$ cat config.mk
export PLATFORM = asap7
export DESIGN_NAME = alu_issue_ctrl
export DESIGN_NICKNAME = d
export VERILOG_FILES = /design/src/rtl/alu_issue_ctrl.sv
export SDC_FILE = /design/constraint.sdc
export NUM_CORES = 1
export LEC_CHECK = 0
export ABC_AREA = 1
export BUFFER_PORTS_ARGS = -buffer_cell BUFx3_ASAP7_75t_R
export CAP_MARGIN = 25
export CELL_PAD_IN_SITES_DETAIL_PLACEMENT = 1
export CELL_PAD_IN_SITES_GLOBAL_PLACEMENT = 1
export CORE_MARGIN = 1
export CORE_UTILIZATION = 25
export CORNER = BC
export DETAILED_ROUTE_END_ITERATION = 8
export PLACE_DENSITY_LB_ADDON = 0.1
export REMOVE_ABC_BUFFERS = 1
export SYNTH_ARGS = -nofsm -noshare
export SYNTH_HDL_FRONTEND = slang
export SYNTH_SLANG_ARGS = --single-unit
$ cat constraint.sdc
# times in ps, capacitances in fF
create_clock -name clk -period 250 [get_ports clk]
set_input_delay 37.5 -clock clk [delete_from_list [all_inputs] [get_ports clk]]
set_output_delay 37.5 -clock clk [all_outputs]
set_load 0.5 [all_outputs]
$ cat src/rtl/alu_issue_ctrl.sv
// Issue stage in front of the 8-op ALU (and/or/xor/nor/lt/add/sub/mod).
// Accepts one op over valid/ready, holds sel/a/b for the op's latency,
// captures the ALU result and presents it over a second valid/ready port.
// Optional build macro: ALU_MOD_ZERO_CHECK_EN (mod by zero short-circuits
// to DONE with out_result=0 and out_err=1, never touching the ALU).
module alu_issue_ctrl #(
  parameter int unsigned WIDTH       = 32,
  parameter int unsigned MOD_LATENCY = 34,
  parameter int unsigned CNT_W       = 6
) (
  input  logic             clk,
  input  logic             reset,
  input  logic             in_valid,
  output logic             in_ready,
  input  logic [2:0]       in_sel,
  input  logic [WIDTH-1:0] in_a,
  input  logic [WIDTH-1:0] in_b,
  output logic [2:0]       alu_sel,
  output logic [WIDTH-1:0] alu_a,
  output logic [WIDTH-1:0] alu_b,
  output logic             alu_start,
  input  logic [WIDTH-1:0] alu_result,
  output logic             out_valid,
  input  logic             out_ready,
  output logic [WIDTH-1:0] out_result,
  output logic             out_err
);

  typedef enum logic [1:0] {IDLE, EXEC, DONE} state_t;

  localparam logic [CNT_W-1:0] CNT_ONE = CNT_W'(1);
  localparam logic [CNT_W-1:0] CNT_MOD = CNT_W'(MOD_LATENCY);

  state_t           state_q, state_d;
  logic [2:0]       op_sel;
  logic [WIDTH-1:0] op_a, op_b;
  logic [CNT_W-1:0] cnt;
  logic             start_q;
  logic [WIDTH-1:0] result_q;
  logic             accept, finish, zero_skip;

`ifdef ALU_MOD_ZERO_CHECK_EN
  assign zero_skip = (in_sel == 3'd7) && (in_b == '0);
`else
  assign zero_skip = 1'b0;
`endif

  // The ALU sees the op registers directly, so its inputs only move at acceptance.
  assign alu_sel    = op_sel;
  assign alu_a      = op_a;
  assign alu_b      = op_b;
  assign alu_start  = start_q;
  assign out_result = result_q;

  // State register.
  always_ff @(posedge clk or posedge reset) begin
    if (reset) state_q <= IDLE;
    else       state_q <= state_d;
  end

  // Next-state and handshake outputs.
  always_comb begin
    state_d   = state_q;
    in_ready  = 1'b0;
    out_valid = 1'b0;
    accept    = 1'b0;
    finish    = 1'b0;
    case (state_q)
      IDLE: begin
        in_ready = 1'b1;
        if (in_valid) begin
          accept  = 1'b1;
          state_d = zero_skip ? DONE : EXEC;
        end
      end
      EXEC: begin
        if (cnt == CNT_ONE) begin
          finish  = 1'b1;
          state_d = DONE;
        end
      end
      DONE: begin
        out_valid = 1'b1;
        if (out_ready) state_d = IDLE;
      end
      default: state_d = IDLE;
    endcase
  end

  // Op registers, wait counter, start pulse and result capture.
  always_ff @(posedge clk or posedge reset) begin
    if (reset) begin
      op_sel   <= '0;
      op_a     <= '0;
      op_b     <= '0;
      cnt      <= '0;
      start_q  <= 1'b0;
      result_q <= '0;
    end else begin
      start_q <= 1'b0;
      if (accept) begin
        op_sel  <= in_sel;
        op_a    <= in_a;
        op_b    <= in_b;
        cnt     <= (in_sel == 3'd7) ? CNT_MOD : CNT_ONE;
        start_q <= !zero_skip;
        if (zero_skip) result_q <= '0;
      end
      if (state_q == EXEC) cnt <= cnt - CNT_ONE;
      if (finish) result_q <= alu_result;
    end
  end

`ifdef ALU_MOD_ZERO_CHECK_EN
  logic err_q;

  // Error flag: set only by the mod-by-zero short-circuit, cleared by any real capture.
  always_ff @(posedge clk or posedge reset) begin
    if (reset)                   err_q <= 1'b0;
    else if (accept && zero_skip) err_q <= 1'b1;
    else if (finish)             err_q <= 1'b0;
  end

  assign out_err = err_q;
`else
  assign out_err = 1'b0;
`endif

endmodule
==> results of run 1 <==
==> cell usage after synthesis <==
master and n:
AND2x2 1, AND3x1 2, AND3x4 1, AO21x1 72, AOI21x1 1, BUFx12f 8, BUFx2 5, BUFx3 10
BUFx4f 1, BUFx6f 6, DFFASRHQNx1 108, INVx1 107, INVx2 3, NAND2x1 38, NAND2x2 5, NAND3x1 35
NOR2x1 77, NOR3x2 1, OA21x2 2, OAI21x1 35, TIEHIx1 1, TIELOx1 1
==> layout make-up <==
class / instances / share of cell area
flip-flops and latches: 108 / 0.369
repair buffers: 318 / 0.242
clock buffers: 15 / 0.0173
well taps: 130 / 0.0342
tie cells: 109 / 0.0430
inverters: 110 / 0.0439
multi-input cells: 270 / 0.251
==> routing by layer <==
metal | up-vias | wire [um] | track usage
M1 | 2271 | - | -
M2 | 3111 | 818 | 0.143
M3 | 288 | 845 | 0.116
M4 | 106 | 165 | 0.0260
M5 | 0 | 96 | 0.0219
M6 | 0 | 0 | 0
M7 | - | 0 | 0
==> cell families after synthesis <==
kind of cell / count (synthesis) / share of synthesized area
AND/OR/NAND/NOR: 160 / 0.220
buffers and inverters: 140 / 0.118
AO/OA/AOI/OAI: 110 / 0.137
flip-flops: 108 / 0.524
other: 2 / 0.00112
==> critical path: stages (launching register included) <==
cell and delay, ps:
DFFASRHQNx1 67, AND2x2 28, BUFx3 13
==> through the flow <==
step	cells	instance area, um2
after floorplan	597	78.4
after global placement	945	102
after detailed placement	945	102
after CTS	1060	111
after global routing	1060	111
final	1060	111
==> where the power goes <==
group          switching [mW]  internal, mW  total [mW]  leakage, nW
combinational           0.970         0.947        1.92         38.1
clock                   0.202         0.190       0.392         1.57
sequential              0.214          1.11        1.33         12.4
==> sequential cells by signal (all words and copies together) (netlist names) <==
register	cells
alu_start	1
state_q	2
alu_a	32
out_result	32
cnt	6
alu_sel	3
alu_b	32
==> timing repair <==
item	in CTS	in global routing
endpoints found under the hold margin	115	0
setup endpoints to repair	0	0
hold buffers	100	0
gates resized for setup	0	0
==> worst min path at each step <==
| stage | endpoint | cells past startpoint |
|---|---|---|
| 2_1_floorplan | alu_a[0] | 1 |
| 3_3_place_gp | cnt[1] | 1 |
| 3_5_place_dp | out_result[2] | 3 |
| 4_1_cts | cnt[3] | 3 |
| 5_1_grt | cnt[3] | 3 |
| 6_report | cnt[3] | 3 |
==> reports/results.tsv, run 1 <==
metric	value	unit
Final Max Tran Viols	0	
core area	309	um2
vias in the first global route	5945	
Fin Setup TNS	0	ps
syn avg cell area	0.150	um2
final hold violations	0	
Tcrit/Tclk final	0.787	
Hold Startpoint	in_valid	
Yosys warnings	1	
RSZ-0062 raised after global routing	false	
filler cell count	1894	
# rows	65	
Total Nets Final	1029	
utilization after layout	0.359	
CTS max path bufs	2	
R2R cell count	6	
share of layout cells above drive strength 1	0.373	
pre-CTS setup slack	60.8	ps
Slew @ Worst Pin	117	ps
startpoint types	register	
Avg WL per Cell	1.82	um
flops & latches, synth	108	
Yosys top cell area share	0.524	
FF+latch area	40.9	um2
DR pass1 iterations	4	
Mapped Area	78.1	um2
final hold slack	6.16	ps
Worst setup startpoint	state_q[1]	
Hold WC Path Type	in2reg	
critical path class	reg2out	
most frequent cells in the layout	BUFx3 (210), DFFASRHQNx1 (108), TIEHIx1 (108)	
vias post-DR	5776	
area grow syn2layout	42.1	%
PortBufs	204	
Total GRT Usage	0.0623	
DRT Wirelength	1.93	mm
CP endpoint	in_ready	
post-route minimum period	197	ps
Multi-input gate area	27.9	um2
Max Cap Viol	0	
Power, Total	3.64	mW
total global routing overflow	0	
I/O pin cnt	206	
Initial Util	0.253	
DR DRC count	0	
Vias/cell	5.45	
Max-slew headroom	0.633	
violation count after the first detailed-route iteration	159	
LEAKAGE	52.0	nW
CTS root buf	BUFx4	
leading area contributor after synthesis	DFFASRHQNx1	
antenna-violating nets left	0	
pin count of the biggest net entering global routing	51	
Syn Inst Count	520	
Die Area	387	um2
Max VDD drop	0.00512	V
first-pass GRT wire length	3.08	mm
status	complete, no violations	
post-CTS setup buffer count	0	
HPWL after detailed placement	1.43	mm
reg-to-reg slack, setup	54	ps
Clk pin slew, worst setup/hold paths	22	ps
Worst Path Arrival	159	ps
Num CTS Buffers	9	
Final setup viols	0	
FMAX	5080	MHz
antenna cell count	0	
Synth area leaders	DFFASRHQNx1 (52%), NOR2x1 (8.6%), AO21x1 (8.1%)	
CTS tree	done	
Crit Reg-Reg Endpoint	out_result[19]	
Final GP Congestion	0.537	
sequential cell area fraction in the yosys report	0.524	
Yosys cell types	22	
die width	19.7	um
Power Density	32800	nW/um2
worst-path maximum fanout	6	
CTS sink count	108	
clk_skew	3.85	ps
H-tree depth	3	
Critical Path End Type	primary output	
worst reg2reg startpoint	cnt[2]	
most common cell after layout, fill and taps aside	BUFx3	
worst skew pair latency	50	ps
Chip Height	19.7	um
post-route worst setup slack	53.3	ps
CP required	213	ps
No activity file was read; power rests on OpenSTA's default activity.
==> run 2: changes to the inputs <==
Clock period 250 ps to 163 ps, I/O delays scaled along.
==> run 2 against run 1 <==
Net effect: largest power group unchanged; flip-flop and latch count unchanged; sequential power up 51%; register-to-register slack worse by 60 ps; highest routed layer unchanged; first-iteration DRC count down 33%; the flow now finishes with violations (setup timing); total power up 66%; largest cell class unchanged; via count up 12%.
==> reports/results.tsv, run 2 (same netlist as run 1, synthesis figures left out) <==
metric	value	unit
Max-slew headroom	0.695	
I/O pin cnt	206	
DP Cell Count	960	
most frequent cells in the layout	BUFx3 (224), BUFx2 (205), DFFASRHQNx1 (108), TIEHIx1 (108), INVx1 (105)	
total global routing overflow	0	
post-route minimum period	171	ps
Max VDD drop	0.00776	V
Fin Setup TNS	-177	ps
status	complete, but fails checks	
switch share	0.381	
core area	309	um2
Clock power frac	0.084	
pin count of the biggest net entering global routing	31	
RSZ-0062 raised after global routing	true	
Total GRT Usage	0.0659	
startpoint types	register	
Final setup viols	77	
DR pass1 iterations	2	
Chip Height	19.7	um
DRT Wirelength	2.12	mm
die width	19.7	um
antenna-violating nets left	0	
Max Cap Viol	0	
CP required	139	ps
critical path class	reg2out	
area grow syn2layout	58.5	%
share of layout cells above drive strength 1	0.460	
HPWL after detailed placement	1.50	mm
final hold violations	0	
worst skew pair latency	50	ps
most common cell after layout, fill and taps aside	BUFx3	
vias in the first global route	6713	
antenna cell count	0	
CTS sink count	108	
Hold WC Path Type	in2reg	
Slew @ Worst Pin	97.5	ps
vias post-DR	6469	
clk_skew	3.87	ps
Final Max Tran Viols	0	
Net Switching	2.30	mW
M3 wire length	983	um
violation count after the first detailed-route iteration	106	
Initial Util	0.253	
kind of cell adding the most delay to the critical path	flip-flops	
Tcrit/Tclk final	1.05	
Sequential Power Share	0.334	
LEAKAGE	62.2	nW
Total Nets Final	1167	
Top cell by count, worst path	BUFx3	
H-tree depth	3	
# rows	65	
worst-path maximum fanout	4	
Vias/cell	5.40	
number of non-filler instances in the completed layout	1198	
internal power	3.73	mW
Worst Path Arrival	146	ps
pre-CTS setup slack	2.70	ps
FMAX	5860	MHz
crit path cell chain	BUFx3 -> INVx3 -> NOR2x1 -> BUFx3	
failing checks	setup timing	
utilization after layout	0.401	
Final GP Congestion	0.529	
Clk pin slew, worst setup/hold paths	23	ps
DR DRC count	0	
Worst path max stage delay	47	ps
crit path buf inv count	3	
CTS root buf	BUFx4	
crit path max-delay cell type	DFFASRHQNx1	
Avg WL per Cell	1.77	um
PortBufs	204	
Critical Path End Type	primary output	
Comb pwr share	0.582	
WL M2	879	um
Power Density	48700	nW/um2
CTS max path bufs	2	
M4 WL	173	um
CTS tree	done	
post-route worst setup slack	-7.53	ps
Die Area	387	um2
first-pass GRT wire length	3.29	mm
Num CTS Buffers	9	
## run 2: cell count changes in the layout (fill, tap and decap cells not counted), moves of 2 or more
cell	delta
INVx4	+2
BUFx6f	+12
NOR2x1	-3
BUFx12f	+8
BUFx2	+104
INVx3	+3
NOR2x2	+3
BUFx3	+14
BUFx8	-4
## run 2: power groups by stage
stage	registers (mW)	clock network, mW	logic [mW]
floorplan	2.04	0	1.76
global placement	2.05	0	3.03
detailed placement	2.05	0	3.06
CTS	2.02	0.524	3.22
global route	2.05	0.549	3.71
finish	2.01	0.505	3.51
## run 2: cell type report
type                       count  area [um2]
clock buffer                  11        1.06
clock inverter                 4       0.321
fill                        2021         185
inverter                     110        4.90
multi-input combinational    270        28.3
sequential                   108        40.9
tap                          130        3.79
tie                          109        4.77
timing repair buffer         456        39.6
## run 2: metrics by stage
step | cell area, um2 | total power [mW] | hold slack, ps
finish | 124 | 6.03 | 5.68
floorplan | 78.4 | 3.81 | 27.4
global placement | 103 | 5.08 | 38.3
CTS | 120 | 5.76 | -14.8
detailed placement | 103 | 5.11 | 38.6
global route | 124 | 6.31 | 2.57
## run 2: worst paths after layout
kind / from / slack [ps] / depth (start not counted) / to
worst max-delay path: state_q[0] / -8 / 4 / out_valid
worst min-delay path: in_valid / 6 / 4 / cnt[3]
worst max register to register: state_q[1] / -7 / 5 / alu_a[25]
worst min register to register: out_result[2] / 46 / 3 / out_result[2]
max in group asynchronous: reset / 79 / 5 / alu_start
min in group asynchronous: reset / 9 / 4 / alu_sel[1]
## run 2: repair_timing
| action | in CTS | in global routing |
|---|---|---|
| endpoints found under the setup margin | 10 | 89 |
| resized for setup | 7 | 41 |
| cloned | 0 | 6 |
| pin swaps | 0 | 34 |
| setup buffers | 3 | 12 |
| hold buffers | 196 | 6 |
| endpoints found under the hold margin | 121 | 22 |
## run 2: worst register-to-register path, delay by kind of cell, from the launching register on
family	cells	stage delay, ps
simple gates	2	50
compound gates	1	13
flops	1	49
buf+inv	2	47
## run 2: metal layers
layer | global-route usage | part of all wire | up-vias
M2 | 0.148 | 0.41 | 3515
M7 | 0 | 0 | -
M1 | - | - | 2546
M4 | 0.0259 | 0.081 | 97
M3 | 0.129 | 0.46 | 311
M6 | 0 | 0 | 0
M5 | 0.0190 | 0.041 | 0
==> run 3: changes to the inputs <==
Settings changed: ABC_AREA 1 to unset.
==> run 3 against run 2 <==
Net effect: largest cell class unchanged; the run still ends with setup timing unresolved; clock power fell by 1%; critical path depth is 2 higher; via count fell by 6.6%; maximum frequency down 5.2%; global-route usage grew 0.41 points; largest power group unchanged; final cell count down 4.6%; combinational power decreased by 4%; core utilization grew 2.4 points.
==> reports/results.tsv, run 3 <==
metric	value	unit
leading area contributor after synthesis	DFFASRHQNx1	
post-synthesis xor/xnor area fraction	0.00229	
Hold Path Stages	4	
vias in the first global route	6325	
DR DRC count	0	
M4 WL	183	um
failing checks	setup timing	
number of non-filler instances in the completed layout	1143	
HPWL after detailed placement	1.44	mm
Yosys warnings	1	
Critical Path End Type	register	
filler cell count	1842	
Sequential Power Share	0.334	
DP Cell Count	910	
Syn Inst Count	465	
Chip Height	18.7	um
FMAX	5560	MHz
Max VDD drop	0.0144	V
reg-to-reg slack, setup	-17	ps
most frequent cells in the layout	BUFx3 (227), BUFx2 (204), DFFASRHQNx1 (108), TIEHIx1 (108), INVx1 (102)	
main combinational cell family by area after synthesis	compound AO/OA/AOI/OAI gates	
Total GRT Usage	0.0700	
CTS root buf	BUFx4	
post-route minimum period	180	ps
area grow syn2layout	66.5	%
internal power	4.12	mW
Crit Reg-Reg Endpoint	out_result[16]	
Power Density	49900	nW/um2
Final setup viols	108	
clk_skew	3.85	ps
die width	18.7	um
Hold Startpoint	in_b[4]	
simple-gate share of the synthesized area	0.157	
Tcrit/Tclk final	1.10	
core area	275	um2
Clock power frac	0.086	
LEAKAGE	66.7	nW
utilization after layout	0.424	
Initial Util	0.255	
Clk pin slew, worst setup/hold paths	24	ps
post-route worst setup slack	-16.9	ps
synthesized-area fraction occupied by adder cells	0	
Hold WC Path Type	in2reg	
crit path max-delay cell type	DFFASRHQNx1	
Worst Path Arrival	216	ps
Final Max Tran Viols	0	
most common cell after layout, fill and taps aside	BUFx3	
CTS max path bufs	2	
vias post-DR	6043	
most frequent cells after synthesis	DFFASRHQNx1 (108), INVx1 (105), OR2x2 (100)	
violation count after the first detailed-route iteration	87	
asr flop ratio synth	1.00	
Worst path max stage delay	47	ps
share of layout cells above drive strength 1	0.671	
Post-synth top flop	DFFASRHQNx1	
R2R cell count	6	
Num CTS Buffers	9	
sequential cell area fraction in the yosys report	0.584	
syn avg cell area	0.151	um2
I/O pin cnt	206	
Fin Setup TNS	-1022	ps
Slew @ Worst Pin	87.2	ps
antenna cell count	0	
H-tree depth	3	
M3 wire length	911	um
flops & latches, synth	108	
total global routing overflow	0	
critical path class	reg2reg	
Comb pwr share	0.580	
pin count of the biggest net entering global routing	25	
Max-slew headroom	0.728	
Net Switching	1.69	mW
CP required	199	ps
crit path cell chain	BUFx3 -> BUFx6f -> AND5x2 -> BUFx6f -> OR2x2 -> OA21x2	
DRT Wirelength	2.04	mm
PortBufs	204	
worst-path maximum fanout	8	
Die Area	351	um2
WL M2	856	um
switch share	0.291	
Synth area leaders	DFFASRHQNx1 (58%), OA21x2 (14%), OR2x2 (12%)	
Yosys top cell area share	0.584	
worst skew pair latency	50	ps
pre-CTS setup slack	-14.4	ps
status	complete, but fails checks	
Vias/cell	5.29	
Avg WL per Cell	1.78	um
Min-Delay Endpoint	alu_b[4]	
CTS sink count	108	
Final GP Congestion	0.541	
kind of cell adding the most delay to the critical path	simple AND/OR/NAND/NOR gates	
final hold violations	0	
final hold slack	7.66	ps
crit path buf inv count	3	
Mapped Area	70.1	um2
Total Nets Final	1120	
DR pass1 iterations	3	
Max Cap Viol	0	
Yosys cell types	26	
complex-gate fraction of the synthesized area	0.158	
count leader, synth	DFFASRHQNx1	
Top cell by count, worst path	BUFx6f	
antenna-violating nets left	0	
# rows	61	
first-pass GRT wire length	3.14	mm
worst reg2reg startpoint	state_q[1]	
RSZ-0062 raised after global routing	true	
startpoint types	register	
CTS tree	done	
## run 3: repair_timing
| action | in CTS | in global routing |
|---|---|---|
| gates cloned | 3 | 5 |
| pin swaps | 8 | 13 |
| resized for setup | 21 | 19 |
| setup endpoints to repair | 57 | 108 |
| setup buffers | 6 | 3 |
| hold buffers | 188 | 14 |
| hold endpoints to repair | 117 | 23 |
## run 3: power by group through the flow
stage,logic [mW],registers [mW],clock network [mW]
final,3.38,1.94,0.499
after global routing,3.56,1.97,0.539
after CTS,3.35,1.95,0.517
after detailed placement,3.11,1.98,0
after global placement,3.09,1.98,0
after floorplan,1.91,1.99,0
## run 3: per-stage QoR
step	total power [mW]	area, um2
final	5.82	117
after floorplan	3.90	72.6
after detailed placement	5.09	97.7
after global placement	5.06	97.7
after CTS	5.81	115
after global routing	6.06	117
## run 3: how the worst max path moves through the flow
stage / slack, ps / to / cells past startpoint / startpoint
floorplan: -142 / cnt[1] / 5 / state_q[1]
global placement: -13 / out_result[28] / 5 / cnt[4]
detailed placement: -14 / out_result[5] / 5 / cnt[4]
CTS: -16 / out_result[27] / 5 / cnt[1]
global route: -21 / out_result[16] / 6 / state_q[1]
finish: -17 / out_result[16] / 6 / state_q[1]
## run 3: kinds of logic after synthesis
group	after synthesis
AOI/OAI and AO/OA	107
xor gates and xnor gates	1
buffers and inverters	128
DFF	108
other	2
and+or+nand+nor	119
## run 3: worst min-delay path: cells and delay by family
kind / cells / cell delay [ps]
buf+inv: 3 / 33
compound gates: 1 / 15
## run 3: per-layer routing
metal  share of wire  GRT usage  up-vias
M1                 -          -     2391
M2              0.42      0.160     3254
M3              0.45      0.132      308
M4             0.090     0.0296       90
M5             0.043     0.0245        0
M6                 0          0        0
M7                 0          0        -
## run 3: cell type report
class,count,area [um2],share of cell area
inverter,106,4.72,0.0405
clock buffer,11,1.06,0.00913
sequential,108,40.9,0.351
multi-input combinational,227,22.3,0.192
clock inverter,4,0.321,0.00275
tap,122,3.56,0.0305
tie,109,4.77,0.0409
timing repair buffer,456,38.9,0.334
